`config.mk`:
```
export PLATFORM = ihp-sg13g2
export DESIGN_NAME = overvoltage_trip_ctrl
export DESIGN_NICKNAME = d
export VERILOG_FILES = /design/src/rtl/overvoltage_pkg.sv /design/src/rtl/ov_debounce.sv /design/src/rtl/overvoltage_trip_ctrl.sv
export SDC_FILE = /design/constraint.sdc
export NUM_CORES = 1
export LEC_CHECK = 0
export ABC_AREA = 1
export BUFFER_PORTS_ARGS = -buffer_cell sg13g2_buf_2
export CORE_ASPECT_RATIO = 0.8
export CORE_MARGIN = 18
export CORE_UTILIZATION = 25
export CTS_BUF_LIST = sg13g2_buf_8
export DETAILED_ROUTE_END_ITERATION = 10
export GPL_ROUTABILITY_DRIVEN = 0
export HOLD_SLACK_MARGIN = 0.1
export PLACE_DENSITY = 0.55
export SLEW_MARGIN = 20
export SYNTH_ARGS = -nofsm -noshare
export SYNTH_HDL_FRONTEND = slang
export SYNTH_SLANG_ARGS = --single-unit
```
`constraint.sdc`:
```
create_clock -name clk -period 1.1 [get_ports clk]
set_input_delay 0.11 -clock clk [delete_from_list [all_inputs] [get_ports clk]]
set_output_delay 0.11 -clock clk [all_outputs]
set_load 0.1 [all_outputs]
```
`src/rtl/overvoltage_pkg.sv`:
```
`default_nettype none
// ============================================================================
// overvoltage_pkg - FSM state type, default parameters and tap decode helpers.
// Revision 1.0
// ============================================================================
package overvoltage_pkg;

  localparam int SEL_W_DEF     = 4;
  localparam int BBM_CYC_DEF   = 2;
  localparam int BLANK_CYC_DEF = 8;
  localparam int DEB_CYC_DEF   = 4;
  localparam int SEL_W_MAX     = 8;

  typedef enum logic [1:0] {
    OFF    = 2'd0,
    BBM    = 2'd1,
    SETTLE = 2'd2,
    ACTIVE = 2'd3
  } ov_state_t;

  // Decodes at the widest supported code width; callers truncate to their own width.
  function automatic logic [2**SEL_W_MAX-1:0] onehot_decode(input logic [SEL_W_MAX-1:0] code);
    logic [2**SEL_W_MAX-1:0] vec;
    vec       = '0;
    vec[code] = 1'b1;
    return vec;
  endfunction

  function automatic int cnt_width(input int max_count);
    return (max_count > 0) ? $clog2(max_count + 1) : 1;
  endfunction

endpackage
`default_nettype wire

```
`src/rtl/ov_debounce.sv`:
```
`default_nettype none
// ============================================================================
// ov_debounce - 2-flop synchroniser plus agreement counter for the comparator.
// Revision 1.0
// ============================================================================
module ov_debounce
  import overvoltage_pkg::*;
#(
  parameter int DEB_CYC = DEB_CYC_DEF
) (
  input  logic clk,
  input  logic rst,
  input  logic en,
  input  logic clr,
  input  logic din,
  output logic dout,
  output logic rise
);

  localparam int                DEB_W    = cnt_width(DEB_CYC - 1);
  localparam logic [DEB_W-1:0]  DEB_LAST = DEB_W'(DEB_CYC - 1);

  logic             sync1;
  logic             sync2;
  logic [DEB_W-1:0] dcnt;
  logic             disagree;
  logic             at_last;

  assign disagree = (sync2 != dout);
  assign at_last  = (dcnt >= DEB_LAST);
  // Flagged one cycle early so the parent can register its sticky flag on the same edge.
  assign rise     = en && !clr && disagree && at_last && !dout;

  always_ff @(posedge clk or posedge rst) begin
    if (rst) begin
      sync1 <= 1'b0;
      sync2 <= 1'b0;
      dcnt  <= '0;
      dout  <= 1'b0;
    end else if (clr) begin
      sync1 <= 1'b0;
      sync2 <= 1'b0;
      dcnt  <= '0;
      dout  <= 1'b0;
    end else if (en) begin
      sync1 <= din;
      sync2 <= sync1;
      if (!disagree) begin
        dcnt <= '0;
      end else if (at_last) begin
        dout <= ~dout;
        dcnt <= '0;
      end else begin
        dcnt <= dcnt + DEB_W'(1);
      end
    end
  end

endmodule
`default_nettype wire

```
`src/rtl/overvoltage_trip_ctrl.sv`:
```
`default_nettype none
// ============================================================================
// overvoltage_trip_ctrl - trip code to ladder tap decode with break-before-make,
// comparator blanking, debounce and sticky overvoltage flag.  Revision 1.0
// ============================================================================
module overvoltage_trip_ctrl
  import overvoltage_pkg::*;
#(
  parameter int SEL_W     = SEL_W_DEF,
  parameter int BBM_CYC   = BBM_CYC_DEF,
  parameter int BLANK_CYC = BLANK_CYC_DEF,
  parameter int DEB_CYC   = DEB_CYC_DEF
) (
  input  logic                clk,
  input  logic                rst,
  input  logic                ena,
  input  logic [SEL_W-1:0]    otrip,
  input  logic                vin_cmp,
  input  logic                flag_clr,
  output logic [2**SEL_W-1:0] otrip_decoded,
  output logic                ovout,
  output logic                ov_flag,
  output logic                busy
);

  localparam int               DEC_W      = 2**SEL_W;
  localparam int               CNT_MAX    = ((BBM_CYC > BLANK_CYC) ? BBM_CYC : BLANK_CYC) - 1;
  localparam int               CNT_W      = cnt_width(CNT_MAX);
  localparam logic [CNT_W-1:0] BBM_LAST   = CNT_W'(BBM_CYC - 1);
  localparam logic [CNT_W-1:0] BLANK_LAST = CNT_W'(BLANK_CYC - 1);

  ov_state_t        state;
  logic [SEL_W-1:0] code_q;
  logic [CNT_W-1:0] cnt;
  logic             code_chg;
  logic             run;
  logic             rise;

  assign code_chg = (otrip != code_q);
  // Debounce only runs while ACTIVE is held; any exit clears ovout on the same edge.
  assign run      = (state == ACTIVE) && ena && !code_chg;

  always_ff @(posedge clk or posedge rst) begin
    if (rst) begin
      state         <= OFF;
      code_q        <= '0;
      cnt           <= '0;
      otrip_decoded <= '0;
      busy          <= 1'b0;
      ov_flag       <= 1'b0;
    end else begin
      if (rise) begin
        ov_flag <= 1'b1;
      end else if (flag_clr) begin
        ov_flag <= 1'b0;
      end

      if (!ena) begin
        state         <= OFF;
        cnt           <= '0;
        otrip_decoded <= '0;
        busy          <= 1'b0;
      end else begin
        case (state)
          OFF: begin
            state         <= BBM;
            code_q        <= otrip;
            cnt           <= '0;
            otrip_decoded <= '0;
            busy          <= 1'b1;
          end
          BBM: begin
            if (code_chg) begin
              code_q <= otrip;
              cnt    <= '0;
            end else if (cnt >= BBM_LAST) begin
              state         <= SETTLE;
              cnt           <= '0;
              otrip_decoded <= DEC_W'(onehot_decode(SEL_W_MAX'(code_q)));
            end else begin
              cnt <= cnt + CNT_W'(1);
            end
          end
          SETTLE, ACTIVE: begin
            if (code_chg) begin
              state         <= BBM;
              code_q        <= otrip;
              cnt           <= '0;
              otrip_decoded <= '0;
              busy          <= 1'b1;
            end else if (state == SETTLE) begin
              if (cnt >= BLANK_LAST) begin
                state <= ACTIVE;
                cnt   <= '0;
                busy  <= 1'b0;
              end else begin
                cnt <= cnt + CNT_W'(1);
              end
            end
          end
          default: begin
            state <= OFF;
          end
        endcase
      end
    end
  end

  ov_debounce #(
    .DEB_CYC (DEB_CYC)
  ) u_debounce (
    .clk  (clk),
    .rst  (rst),
    .en   (run),
    .clr  (!run),
    .din  (vin_cmp),
    .dout (ovout),
    .rise (rise)
  );

endmodule
`default_nettype wire

```
Word-level counts from Yosys, hierarchy flattened
Cells that the tools add are included.
{ "word_totals": {"register_bits": 32, "output_inout_bits": 19, "wordCells": 87, "input_bits": 9} }
{ "op_classes": {"n_bitwise": 1, "muxes": 38, "addsub": 2, "n_eq_ne": 14, "magnitude_cmp": 5, "reduce_logical": 17} }
{ "op_table": {"columns": ["operator", "n"], "rows": [
  ["two-way mux 16 bit", 4],
  ["case mux 16 bit (3 select lines)", 1],
  ["two-way mux 2 bit", 9],
  ["two-way mux 3 bit", 6],
  ["two-way mux 1 bit", 12],
  ["< comparator 4 x 9 -> 1 bit, second input constant", 1],
  ["inequality test 3 bit, second input constant", 3],
  ["case mux 3 bit (3 select lines)", 1],
  ["inequality test 4 bit, second input constant", 2],
  ["case mux 4 bit (2 select lines)", 1],
  ["logical AND 1 bit", 6],
  ["inequality test 2 x 1 -> 1 bit, second input constant", 3],
  ["case mux 2 bit (3 select lines)", 1],
  ["AND reduction 3 bit", 2],
  ["demux 1 bit (select 4 bit)", 1],
  ["equality test 2 bit, second input constant", 2],
  [">= comparator 4 x 1 -> 1 bit, second input constant", 1],
  ["two-way mux 4 bit", 1],
  ["inequality test 4 bit", 1],
  ["AND reduction 2 bit", 2],
  ["AND reduction 4 bit", 1],
  ["adder 3 x 1 -> 3 bit, second input constant", 1],
  [">= comparator 3 x 1 -> 1 bit, second input constant", 1],
  [">= comparator 3 bit, second input constant", 1],
  ["other kinds (12)", 13]
]} }

Depth between registers and ports, before layout
Gate-level depths: netlist (run 1).
{ "logic_depth": {"depth_word": 8, "mapped_depth": 9} }

Modules after synthesis
From an unflattened synthesis (run 1), not the netlist that was laid out.
{ "unflattened": {"hier_cells": 181, "hier_area_um2": 2892.2} }
{ "modules_own_cells": {"columns": ["module", "area_per_inst_um2", "instances", "cells_per_inst"], "rows": [
  ["overvoltage_trip_ctrl", 2434.9, 1, 150],
  ["ov_debounce", 457.2, 1, 31]
]} }

Least setup slack after synthesis (run 1)
No wires, ideal clock.
{ "synth_timing": {"path_kind": "flip-flop to flip-flop", "startpoint": "register code_q[3]", "endpoint": "register otrip_decoded[0]", "arrival_time_ps": 969, "setup_ps": 129, "required_time_ps": 971, "synth_period_minus_slack_ps": 1098, "path_stages_with_launch": 9, "slack_ps": 2, "path_cell_list": "dfrbpq_1 -> xnor2_1 -> nand2_2 -> nor2_2 -> nand3_1 -> nand2_2 -> buf_8 -> nand2_2 -> o21ai_1"} }
{ "synth_via": {"elab_chain_cells": 8, "elab_cells_between_ends": 13, "classes_between": "order compare (2); eq/ne (3); mux (6); reduce/logical (2)"} }
{ "synth_rtl": {"columns": ["element", "line", "text"], "rows": [
  ["start, declared", "overvoltage_trip_ctrl.sv:33", "logic [SEL_W-1:0] code_q;"],
  ["start signal, assigned", "overvoltage_trip_ctrl.sv:67", "code_q <= otrip;"],
  ["start signal, assigned", "overvoltage_trip_ctrl.sv:74", "code_q <= otrip;"],
  ["start signal, assigned", "overvoltage_trip_ctrl.sv:87", "code_q <= otrip;"],
  ["< comparator 4 x 9 -> 1 bit (not written as such) / >= comparator 4 x 1 -> 1 bit (equally long branches)", "overvoltage_pkg.sv:25", "vec[code] = 1'b1;"],
  ["logical AND 1 bit (not written as such)", "overvoltage_pkg.sv:25", null],
  ["two-way mux 1 bit (not written as such)", "overvoltage_pkg.sv:25", null],
  ["demux 1 bit (select 4 bit)", "overvoltage_pkg.sv:25", null],
  ["two-way mux 16 bit", "overvoltage_trip_ctrl.sv:76", "end else if (cnt >= BBM_LAST) begin"],
  ["two-way mux 16 bit", "overvoltage_trip_ctrl.sv:73", "if (code_chg) begin"],
  ["case mux 16 bit (3 select lines)", "overvoltage_trip_ctrl.sv:64", "case (state)"],
  ["two-way mux 16 bit", "overvoltage_trip_ctrl.sv:58", "if (!ena) begin"],
  ["end signal, assigned", "overvoltage_trip_ctrl.sv:79", "otrip_decoded <= DEC_W'(onehot_decode(SEL_W_MAX'(code_q)));"],
  ["end, declared", "overvoltage_trip_ctrl.sv:20", "output logic [2**SEL_W-1:0] otrip_decoded,"]
]} }
Parallel ways exist; a longest one is shown, timed or not. The select of a mux whose other input is x is not followed.
A chain may end at the register's enable or synchronous reset.

Final worst setup path (run 1)
{ "layout_timing": {"startpoint": "register code_q[0]", "endpoint": "register otrip_decoded[5]"} }
Same word-level chain as after synthesis.

==> flow_metrics.py, run 1 <==
metrics = {
    "sta": {
        "hold_ws_ps": 128,
        "report.final.setup_viol": 0,
        "fin_crit_ps": 1100,
        "grt_setup_unrepaired": "yes",
        "hold_viol": 0,
        "fin_worst_skew_ps": 1.42,
        "timing.final.crit_share": 0.999,
        "timing.slew.headroom": 0.902,
        "drv_slew": 0,
        "fanout_violations": 0,
        "worst_slew_pin_slew_ps": 246,
        "max_clock_freq_ghz": 0.910,
    },
    "routing": {
        "detailroute.wirelength.metal3_mm": 2.48,
        "dr_total_vias": 1266,
        "routedWlPerCell_um": 21.6,
        "routedLengthmetal2_mm": 2.53,
        "dr.first_iter.drc_count": 35,
        "drt_wl_total_mm": 5.06,
        "first_pass_iters": 4,
        "number_of_drc_violations_after_detailed_routing": 0,
        "antenna_left": 0,
        "wl_metal4_um": 55,
        "vias_per_cell": 5.41,
    },
    "placement": {
        "detailedPlacementHpwl_mm": 3.96,
        "numPortBuffers": 27,
    },
    "die": {
        "die_y_extent_um": 131,
        "num_rows": 24,
        "die_area_um2": 20200,
        "chipWidth_um": 154,
        "initial_utilization": 0.262,
        "io_pins": 28,
        "core_area_um2": 10700,
        "well_tap_count": 0,
    },
    "global_routing": {
        "antenna_found_initial": 0,
        "grt_first_pass_wirelength_mm": 7.96,
        "busiest_metal_layer_after_global_routing": "Metal2",
        "grt_remaining_overflow": 0,
        "grt_pass1_vias": 1371,
        "global_route.usage.metal3": 0.0654,
        "track_usage": 0.0363,
        "grt_start_max_net_pins": 9,
        "grtUsagemetal4": 0,
        "fraction_of_metal2_tracks_used_by_global_routing": 0.0815,
    },
    "clock_tree": {
        "cts_tree": "built",
        "htreeDepth": 3,
        "clk_pin_slew_worst_paths_ps": 30,
        "clk_root_buffer_cell": "buf_8",
        "worst_skew_pair.late_latency_ps": 170,
        "cts.sinks": 32,
        "clockBufferDepth": 2,
        "cts_buffers": 9,
    },
    "logic_synthesis": {
        "yosys.area.top_type_share": 0.560,
        "post_synth_instance_area_um2": 2800,
        "number_of_flip_flops_and_latches_in_the_synthesized_netlist": 32,
        "post_synth_main_area_contributors": "dfrbpq_1 56%, o21ai_1 7.1%, nand2_2 6.6%, nand3_1 6.2%, nand2_1 5.2%",
        "synth_simple_gate_area_frac": 0.254,
        "synth_top_cell_by_area": "dfrbpq_1",
        "synthXorXnorAreaFrac": 0.0259,
        "synth_top_flop_cell": "dfrbpq_1",
        "synth_cells": 170,
        "synth_compound_area_frac": 0.0907,
        "synth.area.mux_share": 0,
        "sequential_share_of_the_synthesized_area": 0.560,
        "synth.yosys.warnings": 1,
        "synth_comb_area_leader": "simple AND/OR/NAND/NOR gates",
        "synth_cell_type_count": 18,
        "post-synth-top-count-cell": "dfrbpq_1",
        "netlist_top_cells_count": "32 x dfrbpq_1, 22 x o21ai_1, 20 x nand2_1, 19 x inv_1, 19 x nand3_1",
        "syn_avg_cell_area_um2": 16.5,
        "mappedNetlistNets": 179,
    },
    "layout": {
        "num_antenna_cells": 0,
        "syn2layout_area_growth_pct": 29.1,
        "post_route_cells_drive_above_1_share": 0.321,
        "seq_area_um2": 1570,
        "multiInputGateArea_um2": 1060,
        "post_route_utilization": 0.338,
        "fin_nets": 245,
        "fillerInstances": 718,
    },
    "hold_path": {
        "min_path_type": "primary input to register",
    },
    "outcome": {
        "outcome": "finished, final reports clean",
    },
    "flow_run": {
        "cap_viol_max_count": 0,
    },
    "setup_path": {
        "critical_path_class": "register to register",
        "critPathCaptureType": "register",
        "reg2reg_slack_ps": 1,
        "critical_path.max_fanout": 6,
        "worst_ep_required_time_ps": 1130,
        "timing.critical_path.arrival_ps": 1130,
        "timing.critical_path.from_type": "register",
    },
    "power_and_ir_drop": {
        "worst_ir_drop_vdd_mv": 5.68,
        "power_per_cell_area_nw_per_um2": 812,
        "total_leakage_power_nw": 462,
    },
}
## repair_timing
item | CTS | global route
hold endpoints to repair | 1 | 0
gates resized for setup | 0 | 19
pin swaps | 1 | 8
setup buffers | 0 | 4
hold buffers | 1 | 0
endpoints found under the setup margin | 3 | 28
## layout by cell type (no fill, tap or decap), drive strengths merged
master / Yosys / final
buf: 6 / 69
nand2: 37 / 37
dfrbpq: 32 / 32
o21ai: 22 / 22
nand3: 19 / 19
inv: 19 / 19
nor2: 9 / 9
nor3: 6 / 6
a21oi: 6 / 6
xnor2: 5 / 5
nand2b: 3 / 3
nor2b: 3 / 3
nand4: 1 / 1
and2: 1 / 1
nor4: 1 / 1
dlygate4sd3: 0 / 1
## flip-flops by register name, indices dropped and copies added (netlist names)
register and count:
ov_flag 1, u_debounce.sync2 1, u_debounce.dcnt 2, u_debounce.sync1 1, busy 1, state 2, otrip_decoded 16, code_q 4
cnt 3, u_debounce.dout 1
## kinds of logic (layout without fill, tap and decap cells)
kind of cell / count (synthesis) / after routing
DFF: 32 / 32
xor gates and xnor gates: 5 / 5
AOI/OAI and AO/OA: 28 / 28
and+or+nand+nor: 80 / 80
buffers and inverters: 25 / 89
## metrics by stage
step / power, mW / setup slack [ps] / std cells / setup TNS [ps] / area (um^2)
final: 2.94 / 1.22 / 234 / 0 / 3620
after global routing: 3.04 / -75.6 / 234 / -1020 / 3620
after CTS: 2.91 / 4.14 / 231 / 0 / 3460
after detailed placement: 1.98 / -8.70 / 221 / -12.0 / 3240
after global placement: 1.98 / 27.1 / 221 / 0 / 3240
after floorplan: 1.88 / 2.10 / 170 / 0 / 2800
## critical path: stages (launching register included)
cell and delay (ps):
dfrbpq_1 180, xnor2_1 100, nand2_2 80, nor2_2 70, nand3_1 160, nand2_2 100, buf_8 100, buf_2 80
nand2_2 40, o21ai_1 40
## path summary, 6_finish.rpt
| check | start | cells after the start | to |
|---|---|---|---|
| setup / recovery | code_q[0] | 9 | otrip_decoded[5] |
| hold / removal | otrip[1] | 3 | code_q[1] |
| setup reg to reg | code_q[0] | 9 | otrip_decoded[5] |
| hold reg to reg | u_debounce.sync1 | 1 | u_debounce.sync2 |
| max in group asynchronous | rst | 3 | otrip_decoded[12] |
| min in group asynchronous | rst | 2 | otrip_decoded[5] |
## layer usage
layer / vias up / part of all wire
Metal2: 547 / 0.50
Metal4: 0 / 0.011
Metal5: - / 0
Metal3: 8 / 0.49
Metal1: 711 / -
## cell type report
cell class	instances	area share
clock buffer	9	0.0587
inverter	19	0.0296
multi-input combinational	113	0.294
sequential	32	0.434
timing repair buffer	61	0.184
## report_power, final
group | total, mW | switching (mW) | internal (mW)
sequential | 1.65 | 0.0165 | 1.63
clock | 0.913 | 0.315 | 0.598
combinational | 0.374 | 0.220 | 0.154
total | 2.94 | 0.551 | 2.38
Note: power is estimated with default switching activity, not from simulation.
==> run 2: changes to the inputs <==
--- a/config.mk
+++ b/config.mk
@@ -7,14 +7,14 @@
 export LEC_CHECK = 0
 export ABC_AREA = 1
 export BUFFER_PORTS_ARGS = -buffer_cell sg13g2_buf_2
-export CORE_ASPECT_RATIO = 0.8
+export CORE_ASPECT_RATIO = 1.1
 export CORE_MARGIN = 18
-export CORE_UTILIZATION = 25
+export CORE_UTILIZATION = 40
 export CTS_BUF_LIST = sg13g2_buf_8
 export DETAILED_ROUTE_END_ITERATION = 10
 export GPL_ROUTABILITY_DRIVEN = 0
 export HOLD_SLACK_MARGIN = 0.1
-export PLACE_DENSITY = 0.55
+export PLACE_DENSITY = 0.75
 export SLEW_MARGIN = 20
 export SYNTH_ARGS = -nofsm -noshare
 export SYNTH_HDL_FRONTEND = slang
==> run 2 against run 1 <==
Sequential cell count did not move. Sequential share of layout area is 0.86 points higher. Worst hold slack improved by 1.9 ps. Total power is 1.6% lower. Final area fell by 2.1%. Worst setup slack gained 37 ps. Combinational power decreased by 8.3%. Non-clock buffer count is 4 lower. Utilization is 20 points higher. Highest routed layer unchanged. Final cell count decreased by 1.7%. First-iteration DRC count grew 71%. Register-to-register slack gained 40 ps.
==> flow_metrics.py, run 2 (synthesized netlist as in run 1, its figures left out) <==
metrics = {
    "outcome": {
        "outcome": "finished, final reports clean",
    },
    "routing": {
        "dr.first_iter.drc_count": 60,
        "detailroute.wirelength.metal3_mm": 2.02,
        "first_pass_iters": 4,
        "vias_per_cell": 5.45,
        "antenna_left": 0,
        "routedWlPerCell_um": 20.1,
        "wl_metal4_um": 34,
        "drt_wl_total_mm": 4.62,
        "routedLengthmetal2_mm": 2.57,
        "number_of_drc_violations_after_detailed_routing": 0,
        "dr_total_vias": 1254,
    },
    "placement": {
        "placed_cells": 216,
        "detailedPlacementHpwl_mm": 3.56,
        "numPortBuffers": 27,
        "dpl_ws_ps": -157,
    },
    "global_routing": {
        "grt_pass1_vias": 1295,
        "antenna_found_initial": 0,
        "grt_remaining_overflow": 0,
        "track_usage": 0.0469,
        "grt_first_pass_wirelength_mm": 7.50,
        "grt_start_max_net_pins": 9,
    },
    "die": {
        "core_area_um2": 6590,
        "die_y_extent_um": 124,
        "num_rows": 22,
        "chipWidth_um": 116,
        "initial_utilization": 0.425,
        "die_area_um2": 14300,
        "io_pins": 28,
        "well_tap_count": 0,
    },
    "setup_path": {
        "worst_ep_required_time_ps": 1140,
        "timing.critical_path.from_type": "register",
        "cp_cell_sequence": "xnor2_1, nand2_2, nor2_2, nand3_1, buf_4, nand2_2, buf_8, buf_8, nand2_1, o21ai_1",
        "maximum_cell_stage_delay_along_the_critical_path_ps": 180,
        "critPathCaptureType": "register",
        "critical_path.max_fanout": 7,
        "slowest_cell_on_the_critical_path": "dfrbpq_1",
        "worst_setup_sp": "code_q[0]",
        "critical_path_class": "register to register",
        "timing.critical_path.arrival_ps": 1100,
        "regToRegStartpoint": "code_q[0]",
    },
    "clock_tree": {
        "cts_tree": "built",
        "clk_root_buffer_cell": "buf_8",
        "htreeDepth": 3,
        "cts_buffers": 9,
        "clk_pin_slew_worst_paths_ps": 20,
        "worst_skew_pair.late_latency_ps": 170,
        "cts.sinks": 32,
        "clockBufferDepth": 2,
    },
    "sta": {
        "grt_setup_unrepaired": "yes",
        "fanout_violations": 0,
        "timing.final.ws_setup_ps": 38.4,
        "worst_slew_pin_slew_ps": 221,
        "drv_slew": 0,
        "fin_crit_ps": 1060,
        "report.final.setup_viol": 0,
        "max_clock_freq_ghz": 0.942,
        "timing.slew.headroom": 0.912,
        "timing.final.crit_share": 0.965,
        "fin_worst_skew_ps": 1.66,
        "hold_viol": 0,
    },
    "layout": {
        "layout.cells.most_common_list": "32 x dfrbpq_1, 29 x buf_2, 22 x o21ai_1",
        "final_common_cell": "dfrbpq_1",
        "layout.cells.non_filler": 230,
        "regMostFlops": "otrip_decoded",
        "top_regs": "otrip_decoded x16, code_q x4, cnt x3",
        "num_antenna_cells": 0,
        "post_route_cells_drive_above_1_share": 0.300,
        "fin_nets": 241,
        "syn2layout_area_growth_pct": 26.4,
        "largest_reg_flops": 16,
    },
    "power_and_ir_drop": {
        "totalPowerFinal_mw": 2.89,
        "total_leakage_power_nw": 209,
        "power_per_cell_area_nw_per_um2": 816,
        "worst_ir_drop_vdd_mv": 5.46,
    },
    "hold_path": {
        "min-delay-start": "flag_clr",
        "min_path_type": "primary input to register",
    },
    "flow_run": {
        "cap_viol_max_count": 0,
    },
}
-- run 2: metal layers --
| layer | track usage | vias to the layer above | share of wire |
|---|---|---|---|
| Metal5 | 0 | - | 0 |
| Metal4 | 0 | 0 | 0.0074 |
| Metal3 | 0.0757 | 8 | 0.44 |
| Metal2 | 0.117 | 545 | 0.56 |
| Metal1 | - | 701 | - |
-- run 2: critical path, delay by kind of cell (launching register included) --
kind | cells | cell delay (ps)
DFF | 1 | 180
and+or+nand+nor | 5 | 350
AOI/OAI and AO/OA | 1 | 40
buffers and inverters | 3 | 270
xor gates and xnor gates | 1 | 100
-- run 2: power by group --
part           switching, mW  internal (mW)
clock                  0.300          0.598
sequential            0.0169           1.63
combinational          0.217          0.126
-- run 2: path summary, 6_finish.rpt --
path | cells after the start | slack [ps] | end
setup / recovery | 10 | 40 | otrip_decoded[11]
hold / removal | 3 | 130 | ov_flag
setup reg to reg | 10 | 40 | otrip_decoded[11]
hold reg to reg | 1 | 270 | u_debounce.sync2
max in group asynchronous | 3 | 540 | otrip_decoded[13]
min in group asynchronous | 2 | 300 | u_debounce.sync1
-- run 2: per-stage QoR --
step                utilization  cell area, um^2  setup TNS [ps]  hold WS [ps]
floorplan                     -             2800               0           200
global placement          0.487             3210               0           254
detailed placement        0.488             3220            -743           258
CTS                       0.529             3490               0           128
global route              0.538             3540            -207           130
finish                    0.538             3540               0           130
-- run 2: cell type report --
type	count	area, um^2
fillers	385	3040
flip-flops and latches	32	1570
multi-input cells	113	1070
repair buffers	57	588
clock buffers	9	212
inverters	19	103
-- run 2: timing repair --
action                                  4_1_cts  5_1_grt
pin swaps                                     0        6
cloned                                        0        0
endpoints found under the hold margin         1        0
endpoints found under the setup margin        5       24
resized for setup                             3        5
setup buffers                                 1        3
hold buffers                                  1        0
==> run 3: changes to the inputs <==
--- a/config.mk
+++ b/config.mk
@@ -10,7 +10,6 @@
 export CORE_ASPECT_RATIO = 1.1
 export CORE_MARGIN = 18
 export CORE_UTILIZATION = 40
-export CTS_BUF_LIST = sg13g2_buf_8
 export DETAILED_ROUTE_END_ITERATION = 10
 export GPL_ROUTABILITY_DRIVEN = 0
 export HOLD_SLACK_MARGIN = 0.1
@@ -18,4 +17,5 @@
 export SLEW_MARGIN = 20
 export SYNTH_ARGS = -nofsm -noshare
 export SYNTH_HDL_FRONTEND = slang
+export SYNTH_HIERARCHICAL = 1
 export SYNTH_SLANG_ARGS = --single-unit
==> run 3 against run 2 <==
The run now ends with negative setup slack unresolved. Fmax fell by 12%. Clock skew is 3.0 ps higher. Sequential share of layout area fell by 3.8 points. Via count increased by 16%. Critical path depth up 1. Sequential power barely moved. Sequential cell count unchanged. Worst hold slack got worse by 5.2 ps. Critical endpoint is now u_debounce/dout.
==> flow_metrics.py, run 3 <==
metrics = {
    "setup_path": {
        "worst_ep_required_time_ps": 1210,
        "timing.critical_path.from_type": "register",
        "critPathCaptureType": "register",
        "critical_path.max_fanout": 3,
        "critical_path_class": "register to register",
        "timing.critical_path.arrival_ps": 1310,
        "slowest_cell_on_the_critical_path": "dfrbpq_2",
        "maximum_cell_stage_delay_along_the_critical_path_ps": 190,
        "crit-reg2reg-capture": "u_debounce/dout",
        "reg2reg_slack_ps": -100,
        "regToRegStartpoint": "code_q[2]",
        "reg2regPathDepth": 11,
        "cp_cell_sequence": "xnor2_1, nand2_2, nor2_2, nand3_1, inv_2, nand2_2, inv_2, nand3_1, buf_2, nor2_1, nor2_2",
    },
    "die": {
        "io_pins": 28,
        "chipWidth_um": 117,
        "die_y_extent_um": 125,
        "well_tap_count": 0,
        "die_area_um2": 14700,
        "initial_utilization": 0.413,
        "core_area_um2": 7010,
        "num_rows": 23,
    },
    "power_and_ir_drop": {
        "power_per_cell_area_nw_per_um2": 694,
        "seqPwrFrac": 0.610,
        "power.share.clock": 0.239,
        "power_report.internal_total_mw": 2.16,
        "totalPowerFinal_mw": 2.69,
        "switching_part_of_the_total_power": 0.199,
        "power_switching_mw": 0.536,
        "worst_ir_drop_vdd_mv": 5.15,
        "total_leakage_power_nw": 220,
        "power.share.combinational": 0.150,
    },
    "layout": {
        "layout.cells.most_common_list": "34 x buf_1, 33 x buf_2, 30 x dfrbpq_1",
        "multiInputGateArea_um2": 1190,
        "top_regs": "otrip_decoded x16, code_q x4, cnt x3",
        "num_antenna_cells": 0,
        "post_route_cells_drive_above_1_share": 0.361,
        "design_area_um2": 3880,
        "syn2layout_area_growth_pct": 34.2,
        "seq_area_um2": 1570,
        "fin_nets": 268,
        "regMostFlops": "otrip_decoded",
        "final_common_cell": "buf_1",
        "fillerInstances": 395,
        "largest_reg_flops": 16,
    },
    "sta": {
        "worst_slew_pin_slew_ps": 232,
        "hold_viol": 0,
        "grt_setup_unrepaired": "yes",
        "max_clock_freq_ghz": 0.833,
        "timing.final.crit_share": 1.09,
        "timing.final.ws_setup_ps": -99.9,
        "report.final.setup_viol": 23,
        "drv_slew": 0,
        "fin_worst_skew_ps": 4.63,
        "fanout_violations": 0,
        "fin_crit_ps": 1200,
        "timing.slew.headroom": 0.908,
        "fin_tns_setup_ps": -988,
    },
    "hold_path": {
        "min_delay_worst_endpoint": "cnt[2]",
        "worst_hold_path.num_cells": 3,
        "min-delay-start": "ena",
        "min_path_type": "primary input to register",
    },
    "clock_tree": {
        "worst_skew_pair.late_latency_ps": 220,
        "cts_buffers": 9,
        "htreeDepth": 3,
        "cts.sinks": 32,
        "clk_pin_slew_worst_paths_ps": 40,
        "clk_root_buffer_cell": "buf_4",
        "clockBufferDepth": 2,
        "cts_tree": "built",
    },
    "placement": {
        "detailedPlacementHpwl_mm": 3.81,
        "placedInstanceArea_um2": 3330,
        "numPortBuffers": 27,
    },
    "logic_synthesis": {
        "mappedNetlistNets": 190,
        "sequential_share_of_the_synthesized_area": 0.542,
        "synth_top_cell_by_area": "dfrbpq_1",
        "synth_cell_type_count": 21,
        "post-synth-top-count-cell": "dfrbpq_1",
        "number_of_flip_flops_and_latches_in_the_synthesized_netlist": 32,
        "syn_avg_cell_area_um2": 16.0,
        "post_synth_instance_area_um2": 2890,
        "synth_top_flop_cell": "dfrbpq_1",
        "synth_cells": 181,
        "yosys.area.top_type_share": 0.542,
        "netlist_top_cells_count": "32 x dfrbpq_1, 26 x nand2_1, 24 x inv_1, 22 x o21ai_1, 19 x nand3_1",
        "post_synth_main_area_contributors": "dfrbpq_1 54%, o21ai_1 6.9%, nand2_1 6.5%, nand2_2 6.4%, nand3_1 6.0%",
        "synth.yosys.warnings": 4,
    },
    "global_routing": {
        "track_usage": 0.0542,
        "grt_pass1_vias": 1451,
        "antenna_found_initial": 0,
        "grt_first_pass_wirelength_mm": 8.65,
        "grt_start_max_net_pins": 9,
        "grt_remaining_overflow": 0,
    },
    "outcome": {
        "violations": "negative setup slack",
        "outcome": "complete, but fails checks",
    },
    "flow_run": {
        "cap_viol_max_count": 0,
    },
    "routing": {
        "dr.first_iter.drc_count": 131,
        "vias_per_cell": 5.55,
        "drt_wl_total_mm": 5.55,
        "routedWlPerCell_um": 21.1,
        "first_pass_iters": 4,
        "antenna_left": 0,
        "number_of_drc_violations_after_detailed_routing": 0,
        "dr_total_vias": 1459,
    },
}
[run 3: how the worst max path moves through the flow]
stage	startpoint	end	slack, ps
6_report	code_q[2]	u_debounce/dout	-100
4_1_cts	code_q[1]	u_debounce/dout	-40
3_5_place_dp	code_q[1]	otrip_decoded[0]	-80
2_1_floorplan	code_q[3]	ov_flag	-160
5_1_grt	code_q[2]	u_debounce/dout	-180
3_3_place_gp	code_q[1]	otrip_decoded[13]	-40
[run 3: kinds of logic (layout without fill, tap and decap cells)]
group,Yosys count,in the layout,synth area share
AOI/OAI and AO/OA,32,32,0.102
DFF,32,32,0.542
xor gates and xnor gates,5,5,0.0251
buffers and inverters,30,112,0.0772
and+or+nand+nor,82,82,0.254
[run 3: final cells by class]
class	instances	area share
repair buffers	73	0.207
flip-flops and latches	32	0.405
multi-input cells	119	0.308
inverters	24	0.0355
clock buffers	15	0.0449
[run 3: timing repair]
action / 4_1_cts / 5_1_grt
hold endpoints to repair: 4 / 0
setup buffers: 12 / 4
hold buffers: 4 / 0
setup endpoints to repair: 23 / 30
pin swaps: 5 / 21
resized for setup: 15 / 22
[run 3: layer usage]
| metal | wire length, um | part of all wire | GRT usage |
|---|---|---|---|
| Metal3 | 2280 | 0.41 | 0.0793 |
| Metal4 | 170 | 0.031 | 0 |
| Metal5 | 0 | 0 | 0 |
| Metal2 | 3100 | 0.56 | 0.147 |
[run 3: per-stage QoR]
| step | utilization | std cells | worst slack (ps) | hold WS [ps] |
|---|---|---|---|---|
| final | 0.554 | 263 | -99.9 | 125 |
| after detailed placement | 0.475 | 235 | -75.1 | 279 |
| after global placement | 0.475 | 235 | -41.4 | 277 |
| after floorplan | - | 181 | -157 | 209 |
| after global routing | 0.554 | 263 | -181 | 123 |
| after CTS | 0.534 | 266 | -36.3 | 113 |
[run 3: power by group through the flow]
stage	Combinational (mW)	Sequential (mW)	Clock, mW
finish	0.405	1.64	0.645
floorplan	0.155	1.72	0
CTS	0.351	1.64	0.660
detailed placement	0.300	1.66	0
global route	0.438	1.65	0.712
global placement	0.291	1.66	0
[run 3: critical path, delay by kind of cell, from the launching register on]
kind | cells | cell delay, ps
XOR/XNOR | 1 | 90
flip-flops | 1 | 190
AND/OR/NAND/NOR | 7 | 590
buffers and inverters | 3 | 220
